$ cat src/rtl/ibex_rf_wport_arb.sv
// Register-file write-port arbiter.
// The writeback stage owns the single RF write port and wins every cycle it
// writes. A secondary multi-cycle unit posts its writes into a 2-entry FIFO
// that drains whenever the port is free. If writeback keeps the port busy for
// MaxStarve consecutive cycles while an entry is waiting, writeback is stalled
// for one cycle so the FIFO head can retire.
module ibex_rf_wport_arb #(
  parameter int unsigned MaxStarve = 4
) (
  input  logic        clk_i,
  input  logic        rst_ni,

  // writeback stage
  input  logic        wb_we_i,
  input  logic [4:0]  wb_waddr_i,
  input  logic [31:0] wb_wdata_i,
  output logic        wb_stall_o,

  // secondary requester
  input  logic        acc_valid_i,
  input  logic [4:0]  acc_waddr_i,
  input  logic [31:0] acc_wdata_i,
  output logic        acc_ready_o,

  // ID-stage hazard lookup
  input  logic [4:0]  hazard_raddr_a_i,
  input  logic [4:0]  hazard_raddr_b_i,
  output logic        hazard_o,
  output logic        pending_o,

  // register-file write port
  output logic        rf_we_o,
  output logic [4:0]  rf_waddr_o,
  output logic [31:0] rf_wdata_o,

  output logic        err_o
);

  localparam int unsigned Depth     = 2;
  localparam logic [3:0]  StarveMax = 4'(MaxStarve);

  // Catch illegal parameterisation at elaboration time.
  if (MaxStarve < 1 || MaxStarve > 15) begin : g_param_check
    $error("ibex_rf_wport_arb: MaxStarve must be in 1..15");
  end

  // FIFO state
  logic [1:0]             count_q, count_d;
  logic                   rptr_q, rptr_d;
  logic                   wptr_q, wptr_d;
  logic [Depth-1:0][4:0]  addr_q;
  logic [Depth-1:0][31:0] data_q;
  logic [Depth-1:0]       slot_vld;

  // starvation tracking
  logic [3:0]             starve_q, starve_d;

  logic                   fifo_empty;
  logic                   push;
  logic                   pop;
  logic                   wb_go;

  // Handshake and arbitration decisions. Ready and stall depend only on
  // registered state, so the secondary unit and the writeback stage never see
  // a combinational loop through the arbiter.
  assign fifo_empty  = (count_q == 2'd0);
  assign acc_ready_o = (count_q < 2'(Depth));
  assign pending_o   = ~fifo_empty;
  assign wb_stall_o  = (starve_q == StarveMax);

  // Writes to x0 are accepted so the requester can retire them, but nothing
  // is buffered: the RF ignores x0 anyway.
  assign push  = acc_valid_i & acc_ready_o & (acc_waddr_i != 5'd0);

  // Writeback wins unless it is being stalled; otherwise the head drains.
  // A stall implies the FIFO is non-empty, so the head always retires then.
  assign wb_go = wb_we_i & ~wb_stall_o;
  assign pop   = ~wb_go & ~fifo_empty;

  // Writeback asserting a write while stalled is a protocol violation; its
  // write is dropped in favour of the FIFO head.
  assign err_o = wb_we_i & wb_stall_o;

  // Write-port mux: writeback pass-through, else FIFO head, else idle zeros.
  always_comb begin
    rf_we_o    = 1'b0;
    rf_waddr_o = 5'd0;
    rf_wdata_o = 32'd0;
    if (wb_go) begin
      rf_we_o    = 1'b1;
      rf_waddr_o = wb_waddr_i;
      rf_wdata_o = wb_wdata_i;
    end else if (pop) begin
      rf_we_o    = 1'b1;
      rf_waddr_o = addr_q[rptr_q];
      rf_wdata_o = data_q[rptr_q];
    end
  end

  // FIFO pointer/occupancy next state; push and pop together keep the count.
  always_comb begin
    rptr_d  = rptr_q;
    wptr_d  = wptr_q;
    count_d = count_q;
    if (push) wptr_d = ~wptr_q;
    if (pop)  rptr_d = ~rptr_q;
    case ({push, pop})
      2'b10:   count_d = count_q + 2'd1;
      2'b01:   count_d = count_q - 2'd1;
      default: count_d = count_q;
    endcase
  end

  // Starve counter: counts cycles the head waits, saturating at MaxStarve;
  // any pop or an empty FIFO restarts it.
  always_comb begin
    starve_d = starve_q;
    if (fifo_empty || pop) begin
      starve_d = 4'd0;
    end else if (starve_q != StarveMax) begin
      starve_d = starve_q + 4'd1;
    end
  end

  // Control state registers.
  always_ff @(posedge clk_i or negedge rst_ni) begin
    if (!rst_ni) begin
      count_q  <= 2'd0;
      rptr_q   <= 1'b0;
      wptr_q   <= 1'b0;
      starve_q <= 4'd0;
    end else begin
      count_q  <= count_d;
      rptr_q   <= rptr_d;
      wptr_q   <= wptr_d;
      starve_q <= starve_d;
    end
  end

  // FIFO storage; only the slot at the write pointer is updated on a push.
  always_ff @(posedge clk_i or negedge rst_ni) begin
    if (!rst_ni) begin
      addr_q <= '0;
      data_q <= '0;
    end else if (push) begin
      addr_q[wptr_q] <= acc_waddr_i;
      data_q[wptr_q] <= acc_wdata_i;
    end
  end

  // Hazard lookup against every occupied slot. A full FIFO has both slots
  // valid; a single entry sits at the read pointer. Reads of x0 never match.
  always_comb begin
    hazard_o = 1'b0;
    for (int i = 0; i < Depth; i++) begin
      slot_vld[i] = (count_q == 2'd2) || ((count_q == 2'd1) && (rptr_q == 1'(i)));
      if (slot_vld[i] &&
          (((hazard_raddr_a_i != 5'd0) && (addr_q[i] == hazard_raddr_a_i)) ||
           ((hazard_raddr_b_i != 5'd0) && (addr_q[i] == hazard_raddr_b_i)))) begin
        hazard_o = 1'b1;
      end
    end
  end

endmodule

$ cat config.mk
export PLATFORM = ihp-sg13g2
export DESIGN_NAME = ibex_rf_wport_arb
export DESIGN_NICKNAME = d
export VERILOG_FILES = /design/src/rtl/ibex_rf_wport_arb.sv
export SDC_FILE = /design/constraint.sdc
export NUM_CORES = 1
export LEC_CHECK = 0
export ABC_AREA = 0
export BUFFER_PORTS_ARGS = -buffer_cell sg13g2_buf_2
export CAP_MARGIN = 30
export CORE_MARGIN = 20
export CORE_UTILIZATION = 30
export DETAILED_ROUTE_END_ITERATION = 6
export GPL_TIMING_DRIVEN = 0
export HOLD_SLACK_MARGIN = 0.1
export PLACE_DENSITY = 0.53
export RECOVER_POWER = 25
export SLEW_MARGIN = 10
export SYNTH_ARGS = -nofsm -noshare
export SYNTH_HDL_FRONTEND = slang
export SYNTH_SLANG_ARGS = --single-unit
export TNS_END_PERCENT = 10
$ cat constraint.sdc
create_clock -name clk_i -period 1.9 [get_ports clk_i]
set_input_delay 0.38 -clock clk_i [delete_from_list [all_inputs] [get_ports clk_i]]
set_output_delay 0.38 -clock clk_i [all_outputs]
set_load 0.1 [all_outputs]
==> reports/metrics.cfg, run 1 <==
[status]
outcome = finished with violations
violations = max-fanout violations

[floorplan]
core_area_um2 = 26100
nWellTaps = 0
initial_core_util_pct = 31.3
die_w_um = 205
rows = 42
die_h_um = 205
io_pins = 131
die_area_um2 = 42000

[grt]
grt_pass1_wl_um = 30700
grt-ovfl-total = 0
antenna_found_initial = 0
busiest_layer = Metal2
grt_use_metal3_pct = 10.5
grt_pass1_vias = 4061
grt_use_metal4_pct = 0.137
grtUsagemetal2_pct = 16.6
grt_usage_pct = 6.63
grt_max_degree = 17

[synth]
synth_area_um2 = 8170
synth_comb_area_leader = multiplexers
yosysMostFrequentCell = dfrbpq_1
synth_area_leaders = dfrbpq_1 49%, mux2_1 14%, a21o_1 5.8%
synthXorXnorAreaFrac_pct = 4.80
syn_inst = 411
ys_ff_latch = 82
synth.area.mux_share_pct = 16.4
syn_nets = 499
synth_warnings = 1
synth_top_area_share_pct = 49.2
synth_compound_area_share_pct = 10.9
ys.flop_type = dfrbpq_1
yosysTopAreaCell = dfrbpq_1
postSynthAreaPerCell_um2 = 19.9
synth_cell_types = 32
synthTopCellsByCount = 82 x dfrbpq_1, 65 x mux2_1, 42 x nor3_1
ys_seq_area_share_pct = 49.2
synthSimpleGateAreaFrac_pct = 12.6

[cts]
clockBufferDepth = 2
cts_tree = done
path_clk_slew_ns = 0.03
cts_buffers = 17
clock_latency_ns = 0.30
clock_sinks = 82
cts-root-buf = buf_8
htree_levels = 4

[power_and_ir_drop]
clkPwrFrac_pct = 18.9
p_int_mw = 6.68
p_leak_nw = 1030
sw_frac_of_total_pct = 32.4
ir_drop_mv = 7.65
sequentialPowerShare_pct = 39.0
p_sw_mw = 3.20
powerDensity_nw_per_um2 = 891
power_frac_comb_pct = 42.1

[timing]
drv_fanout = 1
skew_ns = 0.00481
slew_viol_final = 0
finalCriticalPeriod_ns = 1.79
worstMarginPinSlew_ns = 0.304
clock.fmax_mhz = 559
setup_violations = 0
fin_crit_sh_pct = 94.1
hold_viol = 0
max_slew_margin_pct = 87.9
rsz0062_at_grt = true

[critical_path]
critPathRequiredTime_ns = 1.52
arrival_ns = 1.41
cpMaxStageDelayCell = dfrbpq_2
crit_chain = nor2_1, a21oi_2, buf_8, buf_2, buf_2, nor3_2, a21o_1, buf_4
crit_top_cell = buf_2
start_kind = register
critPathMaxFanout = 8
r2r_slack_ns = 0.24
cp-end-kind = primary output
criticalPathCategory = reg -> out
cp_slowest_stage_delay_ns = 0.20

[finish]
antenna_cells = 0
fill_cells = 1606
final-instance-count-excl-fill = 614
area.growth.synth_to_final_pct = 35.7
final_util_pct = 42.4
nets = 690
drive_above_1_share_pct = 34.4

[placement]
gp_congestion = 0.540
port_buffers = 130
placed_cells = 582
dp_hpwl_um = 17000

[hold_path]
hold_path_class = in -> reg

[detailed_routing]
drc_errors = 0
drt_iter0_markers = 123
drtPass1Iterations = 4
drtAntennaViolNets = 0
vias_per_cell = 5.84
wl_um = 20900
wl_per_cell_um = 34.0
vias = 3586

[flow_run]
maxCapViolations = 0

-- stage by stage --
stage / hold WS (ns) / setup TNS [ns] / setup WS (ns) / cell area [µm²] / power [mW]
2_1_floorplan: 0.288 / 0 / 0.370 / 8170 / 6.65
3_3_place_gp: 0.305 / 0 / 0.150 / 9350 / 7.44
3_5_place_dp: 0.307 / -7.05 / -0.245 / 9650 / 7.61
4_1_cts: 0.243 / -0.0329 / -0.0174 / 10900 / 9.83
5_1_grt: 0.262 / -0.0108 / -0.00502 / 11100 / 10.3
6_report: 0.271 / 0 / 0.112 / 11100 / 9.88
-- registers in the layout, indices dropped and copies added, names as in the netlist --
register	flops
data_q	64
addr_q	10
starve_q	4
count_q	2
rptr_q	1
wptr_q	1
-- repair_timing --
action | 4_1_cts | 5_1_grt
pin swaps | 1 | 1
hold buffers | 0 | 0
setup endpoints to repair | 37 | 52
gates resized for setup | 71 | 32
hold endpoints to repair | 0 | 0
setup buffers | 1 | 0
-- worst paths after layout --
path,startpoint,endpoint,cells after the start
setup / recovery,starve_q[0],rf_wdata_o[10],8
hold / removal,wb_we_i,starve_q[1],3
setup reg to reg,count_q[1],data_q[16],9
hold reg to reg,starve_q[0],starve_q[0],1
max in group asynchronous,rst_ni,addr_q[3],4
min in group asynchronous,rst_ni,data_q[5],2
-- metal layers --
metal,wire [µm],part of all wire (%)
Metal2,11500,55
Metal3,9150,44
Metal4,235,1.1
Metal5,0,0
-- kinds of logic (layout without fill, tap and decap cells) --
logic type             count (synthesis)  count (layout)
AND/OR/NAND/NOR                      111             111
AO/OA/AOI/OAI                         82              82
flip-flops                            82              82
multiplexers                          73              73
buffers and inverters                 36             239
XOR/XNOR                              27              27
-- final cells by class --
cell class | count | area (µm²) | share of cell area, %
Timing Repair Buffer | 172 | 1990 | 17.9
Clock inverter | 14 | 76.2 | 0.688
Clock buffer | 17 | 749 | 6.76
Sequential cell | 82 | 4020 | 36.3
Buffer | 31 | 495 | 4.47
Multi-Input combinational cell | 293 | 3730 | 33.6
Inverter | 5 | 27.2 | 0.246
-- power groups by stage --
stage	clock, mW	sequential, mW	combinational [mW]
2_1_floorplan	0	3.75	2.91
3_3_place_gp	0	3.85	3.59
3_5_place_dp	0	3.87	3.74
4_1_cts	1.89	3.86	4.08
5_1_grt	1.95	3.92	4.43
6_report	1.87	3.85	4.16
-- cells in the final DEF, fill, tap and decap left out, types with 16 or more instances in the layout --
cell type | netlist | layout
buf_8 | 5 | 36
inv_1 | 5 | 19
a21o_1 | 37 | 38
dfrbpq_1 | 82 | 80
buf_2 | 12 | 114
buf_4 | 4 | 16
buf_16 | 3 | 19
mux2_1 | 65 | 65
a21oi_1 | 39 | 39
nor3_1 | 42 | 31
buf_1 | 7 | 35
nor2b_1 | 39 | 38
-- critical path, delay by kind of cell, from the launching register on --
family,cells,cell delay [ns]
AOI/OAI and AO/OA,2,0.19
buffers and inverters,4,0.49
and+or+nand+nor,2,0.23
DFF,1,0.20
Power figures use the tool's default switching activity.
==> run 2: changes to the inputs <==
MAX_ROUTING_LAYER = Metal4   (was unset)
==> run 2 against run 1 <==
  * Non-clock buffer count stayed put
  * First-iteration DRC count unchanged
  * Maximum frequency decreased by 2.2%
  * Sequential share of layout area is 0.060 points higher
  * Clock power about the same
  * Highest routed layer unchanged
  * Sequential cell count unchanged
  * Critical endpoint unchanged
  * The run still ends with max-fanout violations unresolved
  * Global-route usage up 2.6 points
  * Sequential power hardly changed
  * Register-to-register slack better by 0.03 ns
  * Final cell count stayed put
  * Setup slack got worse by 0.040 ns
  * Cell area is 0.16% lower
==> reports/metrics.cfg, run 2 (synthesis gave the netlist of run 1 again) <==
[status]
outcome = finished with violations
violations = max-fanout violations

[critical_path]
path_delay_family = buffers and inverters
start_kind = register
timing.rr.start = count_q[1]
cp_slowest_stage_delay_ns = 0.20  ; about the same
criticalPathCategory = reg -> out
crit_chain = nor2b_2, a21oi_2, buf_8, buf_2, buf_2, nor3_1, a21o_1, buf_4
cpMaxStageDelayCell = dfrbpq_1
critPathRequiredTime_ns = 1.52  ; about the same
worstSetupStartpoint = starve_q[2]
r2r_slack_ns = 0.27  ; +0.03 ns
arrival_ns = 1.45  ; +0.04 ns
crit_top_cell = buf_2
cp_num_buf_inv = 4  ; unchanged
cp-end-kind = primary output
worstRegToRegCells = 9  ; unchanged
r2r-end = data_q[13]
critPathMaxFanout = 8  ; unchanged

[grt]
grt_usage_pct = 9.20  ; +2.6 points
grt-ovfl-total = 0  ; unchanged
grt_max_degree = 17  ; unchanged
antenna_found_initial = 0  ; unchanged
grt_pass1_vias = 4097  ; +0.89%
grt_pass1_wl_um = 30700  ; about the same

[floorplan]
nWellTaps = 0  ; unchanged
initial_core_util_pct = 31.3  ; unchanged
die_w_um = 205  ; unchanged
io_pins = 131  ; unchanged
die_h_um = 205  ; unchanged
rows = 42  ; unchanged
core_area_um2 = 26100  ; unchanged
die_area_um2 = 42000  ; unchanged

[finish]
fill_cells = 1607  ; +0.062%
area.growth.synth_to_final_pct = 35.4
nets = 690  ; unchanged
design_area_um2 = 11100  ; -0.16%
mostFrequentLayoutCells = 113 x buf_2, 80 x dfrbpq_1, 65 x mux2_1
top_regs = data_q (64), addr_q (10), starve_q (4)
ff_latch_area_um2 = 4020  ; unchanged
top_register = data_q
final_util_pct = 42.3  ; -0.069 points
final-instance-count-excl-fill = 614  ; unchanged
drive_above_1_share_pct = 33.7  ; -0.65 points
antenna_cells = 0  ; unchanged
multiInputGateArea_um2 = 3700  ; -0.68%
layout_commonest_cell = buf_2
largest_reg_flops = 64  ; unchanged

[cts]
path_clk_slew_ns = 0.03  ; about the same
htree_levels = 4  ; unchanged
cts-root-buf = buf_8
clock_sinks = 82  ; unchanged
clock_latency_ns = 0.29  ; about the same
cts_tree = done
clockBufferDepth = 2  ; unchanged
cts_buffers = 17  ; unchanged

[power_and_ir_drop]
powerDensity_nw_per_um2 = 891  ; about the same
power.total_mw = 9.86  ; -0.20%
p_leak_nw = 1030  ; +0.11%
ir_drop_mv = 7.54  ; -1.4%

[timing]
holdWs_ns = 0.274  ; +0.00276 ns
slew_viol_final = 0  ; unchanged
max_slew_margin_pct = 87.4  ; -0.43 points
skew_ns = 0.00258  ; -0.00223 ns
setup_tns_ns = 0  ; unchanged
fin_ws_ns = 0.0719  ; -0.0397 ns
fin_crit_sh_pct = 96.2  ; +2.1 points
finalCriticalPeriod_ns = 1.83  ; +0.0397 ns
worstMarginPinSlew_ns = 0.315  ; +0.0109 ns
drv_fanout = 1  ; unchanged
setup_violations = 0  ; unchanged
clock.fmax_mhz = 547  ; -2.2%
hold_viol = 0  ; unchanged
rsz0062_at_grt = true

[placement]
pre_cts_ws_ns = -0.245  ; unchanged
port_buffers = 130  ; unchanged
gp_congestion = 0.671  ; +24%
placed_cell_area_um2 = 9650  ; unchanged
placed_cells = 582  ; unchanged
dp_hpwl_um = 17000  ; unchanged

[detailed_routing]
vias = 3589  ; +0.084%
drtPass1Iterations = 4  ; unchanged
vias_per_cell = 5.85  ; about the same
wl_per_cell_um = 33.9  ; -0.12%
drtAntennaViolNets = 0  ; unchanged
drc_errors = 0  ; unchanged
drt_iter0_markers = 123  ; unchanged
wl_um = 20800  ; -0.12%

[hold_path]
whs_path_depth = 3  ; unchanged
whs_endpoint = starve_q[1]
min_from = wb_we_i
hold_path_class = in -> reg

[flow_run]
maxCapViolations = 0  ; unchanged

## run 2: worst max path at each step
| stage | depth (start not counted) | end | slack, ns |
|---|---|---|---|
| 6_report | 8 | rf_wdata_o[10] | 0.07 |
| 5_1_grt | 8 | rf_wdata_o[10] | -0.03 |
| 4_1_cts | 8 | rf_wdata_o[10] | -0.02 |
| 3_5_place_dp | 10 | rf_wdata_o[26] | -0.25 |
| 3_3_place_gp | 8 | rf_wdata_o[26] | 0.15 |
| 2_1_floorplan | 6 | rf_waddr_o[0] | 0.37 |
## run 2: cell type report
type / instances / area share, %
flip-flops and latches: 82 / 36.3
inverters: 5 / 0.246
plain buffers: 31 / 4.48
repair buffers: 172 / 18.0
clock buffers: 17 / 6.77
clock inverters: 14 / 0.689
multi-input cells: 293 / 33.5
## run 2: where the power goes
| group | internal (mW) | switching [mW] |
|---|---|---|
| combinational | 1.89 | 2.25 |
| sequential | 3.51 | 0.349 |
| clock | 1.28 | 0.583 |
| total | 6.67 | 3.18 |
## run 2: routing by layer
layer   track usage (%)  routed length, µm  up-vias
Metal4            0.137                244        0
Metal3             10.5               9180       27
Metal5                -                  0        -
Metal1                -                  -     1904
Metal2             16.5              11400     1658
## run 2: worst min-delay path, cell delays in order
cell,delay (ns)
buf_2,0.07
nand2_1,0.05
nor2_1,0.04
## run 2: timing repair
action / in CTS / in global routing
pin swaps: 1 / 2
gates resized for setup: 71 / 28
setup endpoints to repair: 37 / 50
cloned: 0 / 0
setup buffers: 1 / 0
hold buffers: 0 / 0
==> run 3: changes to the inputs <==
CORE_MARGIN = 30   (was 20)
CTS_BUF_LIST = sg13g2_buf_4   (was unset)
==> run 3 against run 2 <==
  * Combinational power rose by 2%
  * Largest power group unchanged
  * Via count rose by 2.0%
  * Worst hold slack improved by 0.0010 ns
  * Clock power fell by 58%
  * The run still ends with max-fanout violations unresolved
  * Total power fell by 10%
  * Largest cell class unchanged
  * Setup slack improved by 0.044 ns
==> reports/metrics.cfg, run 3 (synthesis gave the netlist of run 1 again) <==
[finish]
mostFrequentLayoutCells = 115 x buf_2, 79 x dfrbpq_1, 65 x mux2_1
antenna_cells = 0  ; unchanged
top_register = data_q
drive_above_1_share_pct = 34.3  ; +0.54 points
layout_commonest_cell = buf_2
multiInputGateArea_um2 = 3710  ; about the same
fill_cells = 1691  ; +5.2%
design_area_um2 = 10600  ; -4.0%
area.growth.synth_to_final_pct = 30.0
nets = 692  ; +0.29%
final-instance-count-excl-fill = 616  ; +0.33%
ff_latch_area_um2 = 4020  ; about the same
top_regs = data_q (64), addr_q (10), starve_q (4)
largest_reg_flops = 64  ; unchanged

[power_and_ir_drop]
clkPwrFrac_pct = 8.7  ; -10 points
powerDensity_nw_per_um2 = 831  ; -6.7%
p_sw_mw = 3.07  ; -3.5%
p_int_mw = 5.76  ; -14%
sw_frac_of_total_pct = 34.8  ; +2.5 points
sequentialPowerShare_pct = 43.6  ; +4.5 points
p_leak_nw = 1080  ; +5.0%
ir_drop_mv = 7.80  ; +3.5%
power_frac_comb_pct = 47.7  ; +5.7 points

[detailed_routing]
drc_errors = 0  ; unchanged
vias_per_cell = 5.94  ; +1.6%
vias = 3659  ; +2.0%
wl_per_cell_um = 37.3  ; +9.8%
drt_iter0_markers = 144  ; +17%
drtAntennaViolNets = 0  ; unchanged
drtPass1Iterations = 4  ; unchanged
wl_um = 22900  ; +10%

[timing]
hold_viol = 0  ; unchanged
skew_ns = 0.00420  ; +0.00162 ns
fin_crit_sh_pct = 93.9  ; -2.3 points
clock.fmax_mhz = 560  ; +2.5%
fin_ws_ns = 0.116  ; +0.0438 ns
setup_violations = 0  ; unchanged
drv_fanout = 1  ; unchanged
finalCriticalPeriod_ns = 1.78  ; -0.0438 ns
max_slew_margin_pct = 87.4  ; about the same
slew_viol_final = 0  ; unchanged
worstMarginPinSlew_ns = 0.316  ; +0.00115 ns

[cts]
path_clk_slew_ns = 0.05  ; +0.02 ns
postCtsHoldBufs = 0  ; unchanged
clock_latency_ns = 0.29  ; about the same
htree_levels = 4  ; unchanged
cts_tree = done
clockBufferDepth = 2  ; unchanged
clock_sinks = 82  ; unchanged
cts-root-buf = buf_4
cts_buffers = 17  ; unchanged

[critical_path]
start_kind = register
r2r-end = data_q[49]
critPathRequiredTime_ns = 1.52  ; about the same
r2r_slack_ns = 0.21  ; -0.06 ns
critPathMaxFanout = 8  ; unchanged
cp-end-kind = primary output
timing.rr.start = count_q[1]
cp_num_buf_inv = 6  ; +2
crit_chain = buf_2, buf_2, buf_8, buf_2, buf_8, a21oi_1, nor3_1, a21o_1, buf_8
criticalPathCategory = reg -> out
arrival_ns = 1.40  ; -0.05 ns
cpMaxStageDelayCell = dfrbpq_1
path_delay_family = buffers and inverters
worstRegToRegCells = 9  ; unchanged
cp_slowest_stage_delay_ns = 0.18  ; -0.02 ns

[grt]
grt_pass1_vias = 4048  ; -1.2%
antenna_found_initial = 0  ; unchanged
grt-ovfl-total = 0  ; unchanged
grt_usage_pct = 8.23  ; -0.96 points
grt_pass1_wl_um = 32800  ; +7.0%
grt_max_degree = 17  ; unchanged

[placement]
placed_cell_area_um2 = 9650  ; about the same
placed_cells = 583  ; +0.17%
port_buffers = 130  ; unchanged
pre_cts_ws_ns = -0.326  ; -0.0805 ns
dp_hpwl_um = 18600  ; +9.5%
gp_congestion = 0.671  ; about the same

[status]
outcome = finished with violations
violations = max-fanout violations

[floorplan]
rows = 43  ; +2.4%
io_pins = 131  ; unchanged
nWellTaps = 0  ; unchanged
die_area_um2 = 50600  ; +20%
initial_core_util_pct = 30.5  ; -0.73 points
core_area_um2 = 26800  ; +2.4%
die_w_um = 225  ; +9.8%
die_h_um = 225  ; +9.8%

[hold_path]
whs_path_depth = 3  ; unchanged
hold_path_class = in -> reg
whs_endpoint = starve_q[1]
min_from = wb_we_i

[flow_run]
maxCapViolations = 0  ; unchanged

[run 3: cell count changes in the layout (fill, tap and decap cells not counted)]
cell      previous run  this run
a21o_2               0         1
dfrbpq_2             2         3
a21o_1              38        37
buf_16              19         3
buf_2              113       115
dfrbpq_1            80        79
buf_4               15        28
buf_8               37        40
[run 3: how the worst max path moves through the flow]
| stage | start | endpoint | slack [ns] | cells past startpoint |
|---|---|---|---|---|
| after floorplan | wb_we_i | rf_waddr_o[0] | 0.37 | 6 |
| after global placement | wb_we_i | rf_wdata_o[28] | 0.17 | 8 |
| after detailed placement | wb_we_i | rf_wdata_o[28] | -0.33 | 10 |
| after CTS | starve_q[2] | rf_wdata_o[7] | -0.0001 | 8 |
| after global routing | rptr_q | rf_wdata_o[5] | -0.002 | 9 |
| final | rptr_q | rf_wdata_o[2] | 0.12 | 9 |
[run 3: stage by stage]
step                       TNS [ns]  power [mW]  hold WS, ns  utilization [%]
after floorplan                   0        6.65        0.288                -
after global placement            0        7.46        0.304             34.9
after detailed placement      -8.04        7.64        0.307             36.1
after CTS                 -0.000132        8.78        0.253             39.1
after global routing       -0.00223        9.24        0.230             39.7
final                             0        8.83        0.275             39.7
[run 3: per-layer routing]
layer | vias to the layer above | wire (µm) | part of all wire (%) | GRT usage [%]
Metal5 | - | 0 | 0 | -
Metal4 | 0 | 478 | 2.1 | 0.0850
Metal3 | 63 | 9750 | 42 | 9.28
Metal2 | 1687 | 12700 | 55 | 15.1
Metal1 | 1909 | - | - | -
[run 3: power groups by stage]
stage               clock (mW)  sequential, mW  combinational (mW)
finish                   0.772            3.85                4.21
global placement             0            3.84                3.62
detailed placement           0            3.87                3.77
floorplan                    0            3.75                2.91
global route             0.862            3.91                4.47
CTS                      0.794            3.85                4.13
[run 3: area by class of cell]
| cell class | count | area share (%) |
|---|---|---|
| repair buffers | 174 | 19.5 |
| clock inverters | 14 | 0.717 |
| flip-flops and latches | 82 | 37.9 |
| inverters | 5 | 0.256 |
| plain buffers | 31 | 4.41 |
| multi-input cells | 293 | 34.9 |
| clock buffers | 17 | 2.32 |
[run 3: worst min-delay path, delay by kind of cell]
family	cells	cell delay (ns)
and+or+nand+nor	2	0.09
buffers and inverters	1	0.07
[run 3: timing repair]
action | CTS | global route
resized for setup | 78 | 29
pin swaps | 2 | 3
setup buffers | 0 | 2
endpoints found under the setup margin | 38 | 55
